--- src/rtl/syscall_console_if.sv ---
// -----------------------------------------------------------------------------
// syscall_console_if
//
// Groups the CPU-side syscall handshake of syscall_console:
//   syscall  CPU -> console  high for the whole syscall instruction cycle
//   v0       CPU -> console  32-bit syscall code
//   a0       CPU -> console  32-bit syscall argument
//   go       console -> CPU  one-cycle resume pulse (registered by the console)
//
// Modports:
//   master   the CPU side (drives syscall/v0/a0, receives go)
//   slave    the console side (receives syscall/v0/a0, drives go)
// -----------------------------------------------------------------------------
interface syscall_console_if;
    logic        syscall;
    logic [31:0] v0;
    logic [31:0] a0;
    logic        go;

    modport master (output syscall, output v0, output a0, input go);
    modport slave  (input syscall, input v0, input a0, output go);
endinterface

--- src/rtl/syscall_console.sv ---
// -----------------------------------------------------------------------------
// syscall_console
//
// Board-side responder for the single-cycle CPU's syscall stall/resume
// handshake. Decodes the syscall code/argument presented during a syscall
// cycle, latches print values onto an 8-digit multiplexed seven-segment
// display, and releases a stalled CPU with a one-cycle go pulse generated
// from a synchronized, debounced pushbutton.
//
// Syscall codes:
//   34      print: latch a0 into disp_val, no stall
//   10      exit: enter HALT, halted stays high until reset
//   other   stall: wait for a button press, then pulse go
//
// Ports:
//   clk       system clock, all state on the rising edge
//   clr       asynchronous active-low reset
//   cpu       syscall_console_if.slave (syscall, v0, a0 in; go out)
//   btn_go    raw asynchronous pushbutton, active-high
//   halted    program exited, sticky until reset
//   disp_val  value currently shown on the display
//   an        digit enables, active-low, one digit at a time
//   seg       segments, active-low, seg[7] = dp (always off), seg[6:0] = g..a
//
// Parameters:
//   DEBOUNCE_CYCLES  stable synchronized samples needed to accept a new level
//   SCAN_DIV         clock cycles each digit is held
//   AUTO_CYCLES      WAIT timeout, used only with SYSCALL_AUTO_GO_EN
//
// Build option:
//   SYSCALL_AUTO_GO_EN  when defined, WAIT also exits to GO after AUTO_CYCLES
//                       cycles without a press. Undefined: only a press
//                       leaves WAIT.
// -----------------------------------------------------------------------------
module syscall_console #(
    parameter int DEBOUNCE_CYCLES = 500000,
    parameter int SCAN_DIV        = 100000,
    parameter int AUTO_CYCLES     = 50000000
) (
    input  logic                clk,
    input  logic                clr,
    syscall_console_if.slave    cpu,
    input  logic                btn_go,
    output logic                halted,
    output logic [31:0]         disp_val,
    output logic [7:0]          an,
    output logic [7:0]          seg
);

    localparam logic [31:0] CODE_EXIT  = 32'd10;
    localparam logic [31:0] CODE_PRINT = 32'd34;
    localparam int          DB_W       = $clog2(DEBOUNCE_CYCLES + 1);
    localparam int          SCAN_W     = $clog2(SCAN_DIV + 1);

    // Reject parameter values that would make the counters meaningless.
    if (DEBOUNCE_CYCLES < 1) begin : g_bad_debounce
        $error("syscall_console: DEBOUNCE_CYCLES must be at least 1");
    end
    if (SCAN_DIV < 1) begin : g_bad_scan
        $error("syscall_console: SCAN_DIV must be at least 1");
    end
    if (AUTO_CYCLES < 1) begin : g_bad_auto
        $error("syscall_console: AUTO_CYCLES must be at least 1");
    end

    typedef enum logic [1:0] {
        S_IDLE,
        S_WAIT,
        S_GO,
        S_HALT
    } state_t;

    // -------------------------------------------------------------------------
    // Button path: 2-FF synchronizer, debouncer, rising-edge detect
    // -------------------------------------------------------------------------
    logic            sync_meta;
    logic            sync_out;
    logic            btn_db;
    logic            btn_db_d;
    logic [DB_W-1:0] db_cnt;
    logic            press;

    // NOTE: clocked state uses non-blocking (<=) so every flop samples the
    // pre-edge values of the others; blocking here would chain the two
    // synchronizer stages into one.
    always_ff @(posedge clk or negedge clr) begin
        if (!clr) begin
            sync_meta <= 1'b0;
            sync_out  <= 1'b0;
        end else begin
            sync_meta <= btn_go;
            sync_out  <= sync_meta;
        end
    end

    // The counter tracks consecutive samples that disagree with btn_db; the
    // level flips on the DEBOUNCE_CYCLES-th such sample.
    always_ff @(posedge clk or negedge clr) begin
        if (!clr) begin
            db_cnt   <= '0;
            btn_db   <= 1'b0;
            btn_db_d <= 1'b0;
        end else begin
            btn_db_d <= btn_db;
            if (sync_out == btn_db) begin
                db_cnt <= '0;
            end else if (db_cnt == DB_W'(DEBOUNCE_CYCLES - 1)) begin
                btn_db <= sync_out;
                db_cnt <= '0;
            end else begin
                db_cnt <= db_cnt + 1'b1;
            end
        end
    end

    assign press = btn_db & ~btn_db_d;

    // -------------------------------------------------------------------------
    // Syscall FSM
    // -------------------------------------------------------------------------
    state_t state;
    state_t state_next;
    logic   load_disp;
    logic   auto_fire;

    // NOTE: every output of this block is given a default before the case so
    // no path leaves a value unassigned, which would infer a latch.
    always_comb begin
        state_next = state;
        load_disp  = 1'b0;
        unique case (state)
            S_IDLE: begin
                if (cpu.syscall) begin
                    if (cpu.v0 == CODE_PRINT) begin
                        load_disp = 1'b1;
                    end else if (cpu.v0 == CODE_EXIT) begin
                        state_next = S_HALT;
                    end else begin
                        state_next = S_WAIT;
                    end
                end
            end
            S_WAIT: begin
                if (press || auto_fire) begin
                    state_next = S_GO;
                end
            end
            S_GO:    state_next = S_IDLE;
            S_HALT:  state_next = S_HALT;
            default: state_next = S_IDLE;
        endcase
    end

`ifdef SYSCALL_AUTO_GO_EN
    localparam int AUTO_W = $clog2(AUTO_CYCLES + 1);

    logic [AUTO_W-1:0] auto_cnt;

    // Counts cycles spent in WAIT; zero on the first WAIT cycle, cleared as
    // soon as WAIT is left (by press or by timeout).
    always_ff @(posedge clk or negedge clr) begin
        if (!clr) begin
            auto_cnt <= '0;
        end else if (state == S_WAIT && state_next == S_WAIT) begin
            auto_cnt <= auto_cnt + 1'b1;
        end else begin
            auto_cnt <= '0;
        end
    end

    assign auto_fire = (state == S_WAIT) && (auto_cnt == AUTO_W'(AUTO_CYCLES - 1));
`else
    assign auto_fire = 1'b0;
`endif

    // go and halted are decoded from the next state so they are true flops
    // that are high exactly while the FSM sits in GO / HALT.
    always_ff @(posedge clk or negedge clr) begin
        if (!clr) begin
            state    <= S_IDLE;
            cpu.go   <= 1'b0;
            halted   <= 1'b0;
            disp_val <= '0;
        end else begin
            state  <= state_next;
            cpu.go <= (state_next == S_GO);
            halted <= (state_next == S_HALT);
            if (load_disp) begin
                disp_val <= cpu.a0;
            end
        end
    end

    // -------------------------------------------------------------------------
    // Display scan
    // -------------------------------------------------------------------------
    logic [SCAN_W-1:0] scan_cnt;
    logic [2:0]        digit_idx;
    logic              scan_wrap;
    logic [2:0]        digit_next;
    logic [31:0]       disp_next;
    logic [3:0]        nibble;

    function automatic logic [6:0] hex_glyph(input logic [3:0] nib);
        logic [6:0] g;
        g = 7'h7F;
        case (nib)
            4'h0: g = 7'b1000000;
            4'h1: g = 7'b1111001;
            4'h2: g = 7'b0100100;
            4'h3: g = 7'b0110000;
            4'h4: g = 7'b0011001;
            4'h5: g = 7'b0010010;
            4'h6: g = 7'b0000010;
            4'h7: g = 7'b1111000;
            4'h8: g = 7'b0000000;
            4'h9: g = 7'b0010000;
            4'hA: g = 7'b0001000;
            4'hB: g = 7'b0000011;
            4'hC: g = 7'b1000110;
            4'hD: g = 7'b0100001;
            4'hE: g = 7'b0000110;
            4'hF: g = 7'b0001110;
            default: g = 7'h7F;
        endcase
        return g;
    endfunction

    assign scan_wrap  = (scan_cnt == SCAN_W'(SCAN_DIV - 1));
    assign digit_next = scan_wrap ? digit_idx + 3'd1 : digit_idx;
    // an/seg are built from the post-edge digit and value, so a wrap that
    // coincides with a print shows the new value on the new digit at once.
    assign disp_next  = load_disp ? cpu.a0 : disp_val;
    assign nibble     = disp_next[{digit_next, 2'b00} +: 4];

    always_ff @(posedge clk or negedge clr) begin
        if (!clr) begin
            scan_cnt  <= '0;
            digit_idx <= 3'd0;
            an        <= 8'hFE;
            seg       <= 8'hC0;
        end else begin
            scan_cnt  <= scan_wrap ? '0 : scan_cnt + 1'b1;
            digit_idx <= digit_next;
            an        <= ~(8'b1 << digit_next);
            seg       <= {1'b1, hex_glyph(nibble)};
        end
    end

endmodule

--- src/flat_wrapper.sv ---
// flat-port wrapper written by rule: the top's interface ports become plain ports
module syscall_console_flat 
#(
    parameter int DEBOUNCE_CYCLES = 500000,
    parameter int SCAN_DIV        = 100000,
    parameter int AUTO_CYCLES     = 50000000
)
  (clk, clr, btn_go, halted, disp_val, an, seg, cpu_syscall, cpu_v0, cpu_a0, cpu_go);
  syscall_console_if cpu_i ();
  input  logic clk;
  input  logic clr;
  input  logic btn_go;
  output logic halted;
  output logic [31:0] disp_val;
  output logic [7:0] an;
  output logic [7:0] seg;
  input wire logic [$bits(cpu_i.syscall)-1:0] cpu_syscall;
  input wire logic [$bits(cpu_i.v0)-1:0] cpu_v0;
  input wire logic [$bits(cpu_i.a0)-1:0] cpu_a0;
  output wire logic [$bits(cpu_i.go)-1:0] cpu_go;
  assign cpu_i.syscall = cpu_syscall;
  assign cpu_i.v0 = cpu_v0;
  assign cpu_i.a0 = cpu_a0;
  assign cpu_go = cpu_i.go;
  syscall_console #(.DEBOUNCE_CYCLES(DEBOUNCE_CYCLES), .SCAN_DIV(SCAN_DIV), .AUTO_CYCLES(AUTO_CYCLES)) u_core (.clk(clk), .clr(clr), .cpu(cpu_i), .btn_go(btn_go), .halted(halted), .disp_val(disp_val), .an(an), .seg(seg));
endmodule
--- config.mk ---
export PLATFORM = ihp-sg13g2
export DESIGN_NAME = syscall_console_flat
export DESIGN_NICKNAME = d
export VERILOG_FILES = /design/src/rtl/syscall_console_if.sv /design/src/rtl/syscall_console.sv /design/src/flat_wrapper.sv
export SDC_FILE = /design/constraint.sdc
export NUM_CORES = 1
export LEC_CHECK = 0
export BUFFER_PORTS_ARGS = -buffer_cell sg13g2_buf_4
export CAP_MARGIN = 0
export CORE_MARGIN = 22
export CORE_UTILIZATION = 59
export DETAILED_ROUTE_END_ITERATION = 7
export PLACE_DENSITY_LB_ADDON = 0.2
export SYNTH_ARGS = -nofsm -noshare
export SYNTH_HDL_FRONTEND = slang
export SYNTH_SLANG_ARGS = --single-unit
--- constraint.sdc ---
create_clock -name clk -period 4.9 [get_ports clk]
set_input_delay 0.98 -clock clk [delete_from_list [all_inputs] [get_ports clk]]
set_output_delay 0.98 -clock clk [all_outputs]
set_load 0.01 [all_outputs]
Word level (Yosys, flattened, before mapping)
Memory sizes are Yosys's and may differ from the RTL's. A register that Yosys moved wholly into a read port is not among the register bits.
Cells that the tools add are included.
{ "op_classes": {"addsub": 3, "bitwise_logic": 4, "n_reduce_logical": 3, "eq_ne": 10, "n_mux": 13, "n_shift": 2} }
{ "ops": {"columns": ["op", "count"], "rows": [
  ["19-bit two-way mux", 2],
  ["32-bit by 4-bit equality test with 1-bit output, second input constant", 1],
  ["32-bit by 6-bit equality test with 1-bit output, second input constant", 1],
  ["32-bit two-way mux", 1],
  ["32-bit by 6-bit variable part select with 4-bit output", 1],
  ["19-bit by 1-bit adder with 19-bit output, second input constant", 1],
  ["19-bit equality test, second input constant", 1],
  ["17-bit by 1-bit adder with 17-bit output, second input constant", 1],
  ["17-bit equality test, second input constant", 1],
  ["17-bit two-way mux", 1],
  ["2-bit equality test, second input constant", 4],
  ["2-bit two-way mux", 4],
  ["8-bit inverter", 1],
  ["2-bit case mux with 4 select lines", 1],
  ["1-bit by 3-bit << shifter with 8-bit output, first input constant", 1],
  ["3-bit by 1-bit adder with 3-bit output, second input constant", 1],
  ["1-bit two-way mux", 3],
  ["3-bit two-way mux", 1],
  ["2-bit by 1-bit equality test with 1-bit output, second input constant", 1],
  ["2-bit zero test", 1],
  ["1-bit inverter", 2],
  ["2-bit AND reduction", 1],
  ["1-bit AND", 1],
  ["1-bit equality test", 1],
  ["1-bit zero test", 1]
]} }
{ "totals": {"out_inout_bits": 50, "mem_count": 1, "in_bits": 68, "romBits": 112, "register_bits": 87} }
{ "mem_list": {"columns": ["name", "words", "width", "read_ports", "rd_ports_with_merged_regs", "write_ports", "line", "text"], "rows": [
  ["(name not given)", 16, 7, 1, 1, 0, "syscall_console.sv:207", "case (nib)"]
]} }

Logic depth before layout (Yosys ltp)
Gate-level depths: netlist (run 1).
{ "logic_depth": {"word_depth": 6, "mapped_depth": 14} }

Worst setup path before layout (run 1)
OpenSTA, ideal clock, no wires.
{ "synth_timing": {"kind": "in2reg", "startpoint": "input cpu_v0[20]", "endpoint": "register u_core.seg[0]", "t_required_ps": 4773, "path_stages": 14, "setup_slack_ps": 2148, "arrival_ps": 2626, "setup_time_ps": 127, "n_path_buf": 4, "path_cell_list": "nor4_1 nand4_1 buf_2 nor4_2 buf_4 buf_8 mux2_1 mux2_1 mux2_1 o21ai_1 nand3_1 buf_4 a21o_1 a22oi_1"} }
{ "synth_via": {"elab_chain_cells": 6} }
{ "synth_lines": {"columns": ["element", "line", "text"], "rows": [
  ["start: declaration", "flat_wrapper.sv:18", "input wire logic [$bits(cpu_i.v0)-1:0] cpu_v0;"],
  ["32-bit by 6-bit equality test with 1-bit output", "syscall_console.sv:134", "if (cpu.v0 == CODE_PRINT) begin"],
  ["1-bit two-way mux", "syscall_console.sv:134", null],
  ["1-bit two-way mux", "syscall_console.sv:133", "if (cpu.syscall) begin"],
  ["1-bit two-way mux", "syscall_console.sv:131", "unique case (state)"],
  ["32-bit two-way mux", "syscall_console.sv:233", "assign disp_next = load_disp ? cpu.a0 : disp_val;"],
  ["net u_core.disp_next[1]", "syscall_console.sv:201", "logic [31:0] disp_next;"],
  ["32-bit by 6-bit variable part select with 4-bit output", "syscall_console.sv:234", "assign nibble = disp_next[{digit_next, 2'b00} +: 4];"],
  ["end: declaration", "syscall_console.sv:47", "output logic [7:0] seg"]
]} }
The timed path passes the listed nets, and every way through them passes these cells.
A chain may end at the register's enable or synchronous reset.

Worst setup path in the final report (run 1)
Ends and elaborated chain as after synthesis.

==> impl_metrics.csv, run 1 <==
group,metric,value,unit
outcome,status,"complete, but fails checks",
outcome,violations,"max-fanout violations",
sta,setup_viol,0,
drt,wl,16.4,mm
sta,fin_crit,3440,ps
global_route,grt_pass1_wl,25.7,mm
clock_network,postCtsHoldBufs,0,
final_layout,fin_util,75.0,%
drt,vias,3640,
placement,hpwl,13.4,mm
floorplan,die_height,164,µm
floorplan,die_w,164,µm
run,drv_cap,0,
floorplan,core_area,14000,µm²
global_route,grt_max_degree,17,
final_layout,num_antenna_cells,0,
drt,route.detailed.drc,0,
clock_network,clk_latency,340,ps
final_layout,layout_common_cells,"117 x buf_4, 94 x dfrbpq_1, 50 x nor2_1, 35 x mux2_1",
clock_network,cts_tree,"built",
hold_path,hp-class,"reg2reg",
sta,setup_tns,0,ps
synth,yosysSeqAreaShare,54.4,%
sta,drv_slew,0,
synth,yosys.area.top_type,"dfrbpq_1",
sta,worst_slew_pin_slew,461,ps
sta,clock.fmax,0.291,GHz
synth,synth.area.top_cells,"dfrbpq_1 54%, mux2_1 7.5%, nor2_1 4.3%",
clock_network,cts_resized,0,
floorplan,n_tap_cell,0,
floorplan,fp.dieArea,26800,µm²
drt,ant_nets,0,
final_layout,syn2layout_area_growth,24.1,%
synth,synth_area,8460,µm²
drt,viasPerCell,6.22,
drt,drt_iter0_markers,127,
global_route,grt-ovfl-total,0,
synth,yosysWarnings,1,
setup_path,worst_ep_arrival_time,3640,ps
floorplan,start_util,60.4,%
global_route,grt_pass1_vias,3870,
placement,place.gp.congestion,0.617,
pwr,power,1530,µW
drt,dr.pass1.iters,4,
final_layout,layout_commonest_cell,"buf_4",
clock_network,cts-root-buf,"buf_4",
pwr,p_leak,0.303,µW
synth,synth-seq-cells,94,
sta,relSlewSlack,81.6,%
floorplan,rows,31,
setup_path,crit_path_end_kind,"flop",
global_route,antenna_found_initial,0,
sta,rsz0062_at_grt,"false",
synth,yosysTopAreaCellShare,54.4,%
setup_path,worst-setup-path-type,"in2reg",
pwr,power_density,145,nW/µm²
pwr,ir_worst_vdd,2.49,mV
synth,synth_cell_types,37,
clock_network,clockBufferDepth,2,
final_layout,nNetsFinal,653,
setup_path,crit_path_max_fanout,8,
global_route,grtUsageTotal,8.44,%
sta,min_period_over_period,70.1,%
clock_network,cts_setup_buffers,0,
synth,synthCells,443,
synth,synth_nets,511,
placement,numPortBuffers,116,
sta,final-hold-violation-count,0,
sta,hold-worst-slack,197,ps
floorplan,io_pins,118,
clock_network,numCtsBuffers,17,
sta,fin_worst_skew,7.35,ps
final_layout,drive_gt1_share,24.4,%
clock_network,clk_pin_slew,30,ps
setup_path,cp.required,5100,ps
synth,syn_avg_cell_area,19.1,µm²
synth,synth-main-ff-cell,"dfrbpq_1",
clock_network,cts.sinks,94,
clock_network,htreeDepth,4,
drt,wire_per_inst,28.1,µm
sta,drv_fanout,1,
setup_path,critPathLaunchType,"primary input",
[flip-flops by register name, summed over array words and instances (netlist names)]
name,flops
u_core.an,8
u_core.btn_db,1
u_core.btn_db_d,1
u_core.cpu.go,1
u_core.db_cnt,19
u_core.digit_idx,3
u_core.disp_val,32
u_core.halted,1
u_core.scan_cnt,17
u_core.seg,7
u_core.state,2
u_core.sync_meta,1
u_core.sync_out,1
[logic make-up (layout without fill, tap and decap cells)]
kind of cell	after synthesis	after routing	share of synthesized area, %
XOR/XNOR	37	37	6.35
other	1	1	0.0857
flip-flops	94	94	54.4
AND/OR/NAND/NOR	179	179	19.3
buffers and inverters	54	196	5.27
AO/OA/AOI/OAI	38	38	4.82
multiplexers	40	40	9.75
[metrics by stage]
stage	worst slack (ps)	cell area, µm²	instances
6_report	1460	10500	585
5_1_grt	1210	10500	585
4_1_cts	1460	10500	585
3_5_place_dp	1150	10100	566
3_3_place_gp	1310	10100	566
2_1_floorplan	2150	8460	443
[path summary, 6_finish.rpt]
kind,start,endpoint,slack [ps],depth (start not counted)
setup / recovery,cpu_v0[20],u_core.seg[0]$_DFF_PN0_,1460,15
hold / removal,u_core.sync_meta$_DFF_PN0_,u_core.sync_out$_DFF_PN0_,200,0
setup reg to reg,u_core.state[1]$_DFF_PN0_,u_core.seg[0]$_DFF_PN0_,2260,14
hold reg to reg,u_core.sync_meta$_DFF_PN0_,u_core.sync_out$_DFF_PN0_,200,0
max in group asynchronous,clr,u_core.db_cnt[13]$_DFF_PN0_,2970,6
min in group asynchronous,clr,u_core.disp_val[26]$_DFF_PN0_,830,1
[power by group]
group | total, µW | switching, µW | internal (µW)
Combinational | 55.1 | 21.9 | 33.1
Sequential | 1040 | 2.77 | 1040
Clock | 430 | 183 | 247
[synthesized netlist by cell type (3+ instances only)]
cell type and count:
inv_1 28, mux2_1 35, xnor2_1 24, nor3_1 6, and3_1 3, and2_1 9
buf_1 11, a21oi_1 11, nand3_1 21, o21ai_1 9, buf_8 3, nand2b_1 6
a21o_1 7, dfrbpq_1 94, nand2_1 28, nor4_1 13, buf_2 5, nor2b_1 10
nor2_1 50, and4_1 4, a221oi_1 5, a22oi_1 6, buf_4 6, xor2_1 13
nand4_1 15, mux4_1 5
[layer usage]
layer   track usage (%)  routed length (µm)  up-vias
Metal1                -                   -     1882
Metal2             20.9                8310     1673
Metal3             13.6                7670       81
Metal4            0.138                 380        4
Metal5                0                  53        -
[area by class of cell]
type	instances	area [µm²]
clock buffers	17	392
clock inverters	2	10.9
fillers	556	3500
inverters	29	163
multi-input cells	294	3410
flip-flops and latches	94	4600
tie cells	1	7.26
repair buffers	148	1920
[worst max-delay path, stage by stage]
cell	delay (ps)
buf_4	60
nor4_1	160
nand4_1	340
nor4_2	480
buf_2	260
buf_2	160
buf_1	150
mux2_1	200
nand3_1	60
nand4_1	140
mux2_1	200
buf_1	160
nand2_1	110
a21o_1	120
a22oi_1	50
No activity file was read; power rests on OpenSTA's default activity.
==> inputs of run 2 (changes only) <==
Settings changed: CORE_UTILIZATION 59 to 54.
Clock period 4.9 ns to 3.3 ns, I/O delays scaled along.
==> run 2 against run 1 <==
The run still ends with max-fanout violations unresolved. Sequential share of layout area shrank 0.098 points. Via count shrank 1.7%. Combinational power grew 48%. Cell count grew 0.51%. Die area grew 6.7%. Count of clock-buffer cells in the layout is the same. Sequential cell count is the same. Clock skew shrank 2.4 ps. Utilization shrank 5.3 points. Clock power grew 48%. Cell area grew 0.22%. Hold slack is essentially flat. Critical path type unchanged.
==> impl_metrics.csv, run 2 (same netlist as run 1, synthesis figures left out) <==
group,metric,value,unit
final_layout,fillers,682,
pwr,p_leak,0.363,µW
outcome,violations,"max-fanout violations",
global_route,grt-ovfl-total,0,
setup_path,crit_path_max_fanout,8,
placement,numPortBuffers,116,
global_route,grt_max_degree,17,
global_route,grtUsageTotal,7.82,%
sta,relSlewSlack,87.0,%
sta,fin_crit,2720,ps
clock_network,cts-root-buf,"buf_4",
sta,setup_viol,0,
placement,hpwl,13.4,mm
sta,setup_tns,0,ps
pwr,power_density,215,nW/µm²
clock_network,cts.sinks,94,
floorplan,fp.dieArea,28600,µm²
sta,clock.fmax,0.367,GHz
final_layout,nNetsFinal,656,
clock_network,clockBufferDepth,2,
setup_path,cp.required,3510,ps
final_layout,largest-register,"u_core.disp_val",
global_route,grt_pass1_wl,25.5,mm
final_layout,layout_commonest_cell,"buf_4",
sta,rsz0062_at_grt,"false",
drt,vias,3579,
floorplan,start_util,56.1,%
floorplan,rows,32,
setup_path,crit_path_end_kind,"flop",
final_layout,layout.area.seq,4600,µm²
drt,route.metal4.wl,296,µm
final_layout,syn2layout_area_growth,24.4,%
placement,place_area,10100,µm²
drt,drt_iter0_markers,140,
clock_network,htreeDepth,4,
clock_network,cts_resized,0,
drt,drt-metal2-wl,8.26,mm
setup_path,worst_ep_arrival_time,2940,ps
final_layout,finalNonFillerCells,588,
final_layout,reg_top3,"u_core.disp_val: 32 flops, u_core.db_cnt: 19 flops, u_core.scan_cnt: 17 flops",
final_layout,num_antenna_cells,0,
drt,dr.pass1.iters,4,
hold_path,hp-class,"reg2reg",
final_layout,drive_gt1_share,24.5,%
floorplan,die_w,169,µm
final_layout,fin_util,69.7,%
global_route,grt_pass1_vias,3843,
sta,min_period_over_period,82.5,%
setup_path,r2r_setup_slack,870,ps
setup_path,worst-setup-path-type,"in2reg",
pwr,ir_worst_vdd,4.50,mV
global_route,antenna_found_initial,0,
drt,metal3_wirelength,7.73,mm
placement,place.gp.congestion,0.599,
floorplan,core_area,15100,µm²
final_layout,multi_input_area,3410,µm²
drt,ant_nets,0,
sta,drv_fanout,1,
clock_network,clk_latency,340,ps
setup_path,critPathLaunchType,"primary input",
clock_network,clk_pin_slew,30,ps
floorplan,io_pins,118,
floorplan,die_height,169,µm
clock_network,numCtsBuffers,17,
placement,dp_cells,569,
final_layout,layout_common_cells,"117 x buf_4, 94 x dfrbpq_1, 50 x nor2_1, 35 x mux2_1, 32 x buf_1",
outcome,status,"complete, but fails checks",
drt,route.detailed.drc,0,
final_layout,largest_register_ffs,32,
clock_network,postCtsHoldBufs,0,
final_layout,final_area,10500,µm²
floorplan,n_tap_cell,0,
drt,viasPerCell,6.09,
drt,wire_per_inst,27.7,µm
run,drv_cap,0,
drt,wl,16.3,mm
sta,worst_slew_pin_slew,327,ps
clock_network,cts_setup_buffers,0,
sta,fin_worst_skew,4.99,ps
sta,drv_slew,0,
sta,final-hold-violation-count,0,
clock_network,cts_tree,"built",
-- run 2: worst max-delay path, cell delays in order --
cell and delay [ps]:
buf_4 60, nor4_1 160, nand4_1 210, nor4_2 310
buf_1 260, buf_1 240, mux2_1 220, nand2_1 60
nand4_1 140, mux2_1 220, buf_1 140, or4_1 210
nand4_1 50
-- run 2: path summary, 6_finish.rpt --
| path | cells after the start | endpoint | from |
|---|---|---|---|
| max | 13 | u_core.seg[1]$_DFF_PN0_ | cpu_v0[20] |
| min | 0 | u_core.sync_out$_DFF_PN0_ | u_core.sync_meta$_DFF_PN0_ |
| max reg2reg | 12 | u_core.seg[1]$_DFF_PN0_ | u_core.state[1]$_DFF_PN0_ |
| min reg2reg | 0 | u_core.sync_out$_DFF_PN0_ | u_core.sync_meta$_DFF_PN0_ |
| max in group asynchronous | 4 | u_core.db_cnt[3]$_DFF_PN0_ | clr |
| min in group asynchronous | 1 | u_core.seg[6]$_DFF_PN1_ | clr |
-- run 2: power by group --
| group | internal, µW | switching [µW] | total, µW |
|---|---|---|---|
| Combinational | 49.4 | 31.8 | 81.3 |
| Sequential | 1540 | 4.11 | 1550 |
| Clock | 367 | 270 | 637 |
-- run 2: through the flow --
stage | power (µW) | hold slack [ps] | setup slack (ps)
2_1_floorplan | 1580 | 184 | 868
3_3_place_gp | 1640 | 186 | 401
3_5_place_dp | 1650 | 187 | 212
4_1_cts | 2280 | 200 | 564
5_1_grt | 2320 | 205 | 368
6_report | 2270 | 197 | 578
-- run 2: cell type report --
type                       count  share of cell area (%)
multi-input combinational    294                    32.4
clock buffer                  17                    3.72
sequential                    94                    43.7
clock inverter                 2                   0.103
inverter                      29                    1.55
timing repair buffer         151                    18.5
tie                            1                  0.0689
-- run 2: per-layer routing --
metal   vias up  track usage (%)  share of wire (%)
Metal5        -                0              0.086
Metal2     1645             18.9                 51
Metal1     1879                -                  -
Metal4        2           0.0633                1.8
Metal3       53             13.0                 47
==> inputs of run 3 (changes only) <==
Settings changed: CORE_UTILIZATION 54 to 49.
Clock period 3.3 ns to 2.2 ns, I/O delays scaled along.
==> run 3 against run 2 <==
The run still ends with max-fanout violations unresolved. Via count up 2.7%. Sequential share of layout area shrank 2.0 points. Cell count rose by 7.0%. Routed wire length increased by 5.3%. Hold slack lost 5.7 ps. Count of clock-buffer cells in the layout stayed put. Total power is 51% higher. Critical path type unchanged.
==> impl_metrics.csv, run 3 (same netlist as run 1, synthesis figures left out) <==
group,metric,value,unit
final_layout,fin_util,65.4,%
global_route,grt_pass1_wl,26.5,mm
sta,setup_tns,0,ps
clock_network,cts-root-buf,"buf_4",
final_layout,num_antenna_cells,0,
sta,min_period_over_period,94.3,%
setup_path,path_delay_family,"simple AND/OR/NAND/NOR gates",
drt,dr.pass1.iters,4,
sta,fin_crit,2070,ps
setup_path,crit_path_end_kind,"flop",
global_route,grtUsagemetal3,11.8,%
sta,final-hold-violation-count,0,
drt,ant_nets,0,
setup_path,r2r_start,"u_core.state[1]$_DFF_PN0_",
clock_network,cts_tree,"built",
sta,worst_slew_pin_slew,331,ps
pwr,power,3410,µW
run,drv_cap,0,
placement,place.gp.congestion,0.623,
drt,wl,17.2,mm
setup_path,critPathSlowestCell,"nor4_2",
sta,drv_slew,0,
global_route,grt_most_used_layer,"Metal2",
sta,fin_worst_skew,3.78,ps
clock_network,cts.sinks,94,
hold_path,min_from,"btn_go",
final_layout,reg_top3,"u_core.disp_val: 32 flops, u_core.db_cnt: 19 flops, u_core.scan_cnt: 17 flops",
outcome,status,"complete, but fails checks",
clock_network,clockBufferDepth,2,
sta,rsz0062_at_grt,"true",
drt,metal3_wirelength,7.56,mm
final_layout,syn2layout_area_growth,30.2,%
pwr,power_density,310,nW/µm²
floorplan,rows,34,
drt,drt_iter0_markers,160,
setup_path,path_cells,"buf_16 -> nor4_2 -> nand4_1 -> nor4_2 -> buf_8 -> mux2_1 -> mux2_1 -> mux2_1 -> o21ai_1 -> nand3_1 -> buf_4 -> buf_8 -> nand3b_1 -> nand3b_1",
drt,wire_per_inst,27.3,µm
clock_network,clk_latency,340,ps
pwr,p_leak,0.445,µW
placement,numPortBuffers,116,
floorplan,die_height,175,µm
floorplan,start_util,50.3,%
floorplan,die_w,175,µm
final_layout,layout_common_cells,"117 x buf_4, 94 x dfrbpq_1, 58 x buf_1, 50 x nor2_1, 35 x mux2_1",
floorplan,io_pins,118,
clock_network,clk_pin_slew,40,ps
global_route,antenna_found_initial,0,
drt,drt-metal2-wl,9.31,mm
global_route,grtUsageTotal,7.63,%
sta,setup_viol,0,
final_layout,nNetsFinal,697,
global_route,grt_max_degree,17,
sta,relSlewSlack,86.8,%
final_layout,drive_gt1_share,26.1,%
setup_path,critPathLaunchType,"primary input",
floorplan,n_tap_cell,0,
drt,vias,3675,
setup_path,crit_path_max_incr_delay,240,ps
sta,hold-worst-slack,191,ps
global_route,metal2_usage,19.6,%
setup_path,crit_buf_inv,4,
placement,place_ws,-350,ps
global_route,grt_pass1_vias,3894,
global_route,use_metal4,0,%
clock_network,htreeDepth,4,
setup_path,cp-startpoint,"cpu_v0[20]",
drt,viasPerCell,5.84,
final_layout,largest-register,"u_core.disp_val",
pwr,ir_worst_vdd,8.74,mV
final_layout,layout_commonest_cell,"buf_4",
setup_path,cp.required,2420,ps
clock_network,numCtsBuffers,17,
drt,route.detailed.drc,0,
drt,route.metal4.wl,293,µm
outcome,violations,"max-fanout violations",
floorplan,core_area,16800,µm²
setup_path,worst_ep_arrival_time,2290,ps
setup_path,crit_path_frequent_cell,"mux2_1",
setup_path,crit_path_max_fanout,8,
floorplan,fp.dieArea,30800,µm²
hold_path,hp-class,"in2reg",
sta,drv_fanout,1,
setup_path,worst-setup-path-type,"in2reg",
sta,timing.final.ws_setup,126,ps
placement,hpwl,14.1,mm
global_route,grt-ovfl-total,0,
sta,clock.fmax,0.482,GHz
final_layout,largest_register_ffs,32,
run 3: cell count changes in the layout (fill, tap and decap cells not counted):
| cell | delta |
|---|---|
| and4_1 | -1 |
| and4_2 | +1 |
| buf_1 | +26 |
| buf_16 | +1 |
| buf_2 | +8 |
| buf_8 | +6 |
| nor4_1 | -4 |
| nor4_2 | +4 |
run 3: per-layer routing:
| layer | share of wire [%] | vias up |
|---|---|---|
| Metal3 | 44 | 66 |
| Metal2 | 54 | 1635 |
| Metal4 | 1.7 | 0 |
| Metal5 | 0 | - |
| Metal1 | - | 1974 |
run 3: final timing paths:
kind	cells after the start	slack, ps	endpoint
max	14	130	u_core.seg[4]$_DFF_PN0_
min	1	190	u_core.sync_meta$_DFF_PN0_
max reg2reg	13	200	u_core.seg[4]$_DFF_PN0_
min reg2reg	0	220	u_core.sync_out$_DFF_PN0_
max in group asynchronous	4	1320	u_core.btn_db$_DFFE_PN0P_
min in group asynchronous	1	320	u_core.disp_val[27]$_DFF_PN0_
run 3: power breakdown:
part	switching [µW]	total, µW	internal [µW]
Clock	408	960	551
Combinational	52.4	132	79.9
Sequential	7.04	2320	2320
Total	468	3410	2950
run 3: timing repair:
item / CTS / global route
setup buffers: 1 / 6
pin swaps: 1 / 7
setup endpoints to repair: 1 / 7
gates resized for setup: 0 / 10
cloned: 0 / 0
hold buffers: 0 / 0
run 3: final cells by class:
| class | instances | area, µm² |
|---|---|---|
| fillers | 810 | 5820 |
| clock buffers | 17 | 392 |
| clock inverters | 2 | 10.9 |
| multi-input cells | 294 | 3450 |
| flip-flops and latches | 94 | 4600 |
| repair buffers | 192 | 2390 |
| tie cells | 1 | 7.26 |
| inverters | 29 | 163 |
run 3: through the flow:
step           cells  instance area [µm²]
2_1_floorplan    443                 8490
3_3_place_gp     603                10500
3_5_place_dp     603                10500
4_1_cts          623                10900
5_1_grt          629                11000
6_report         629                11000
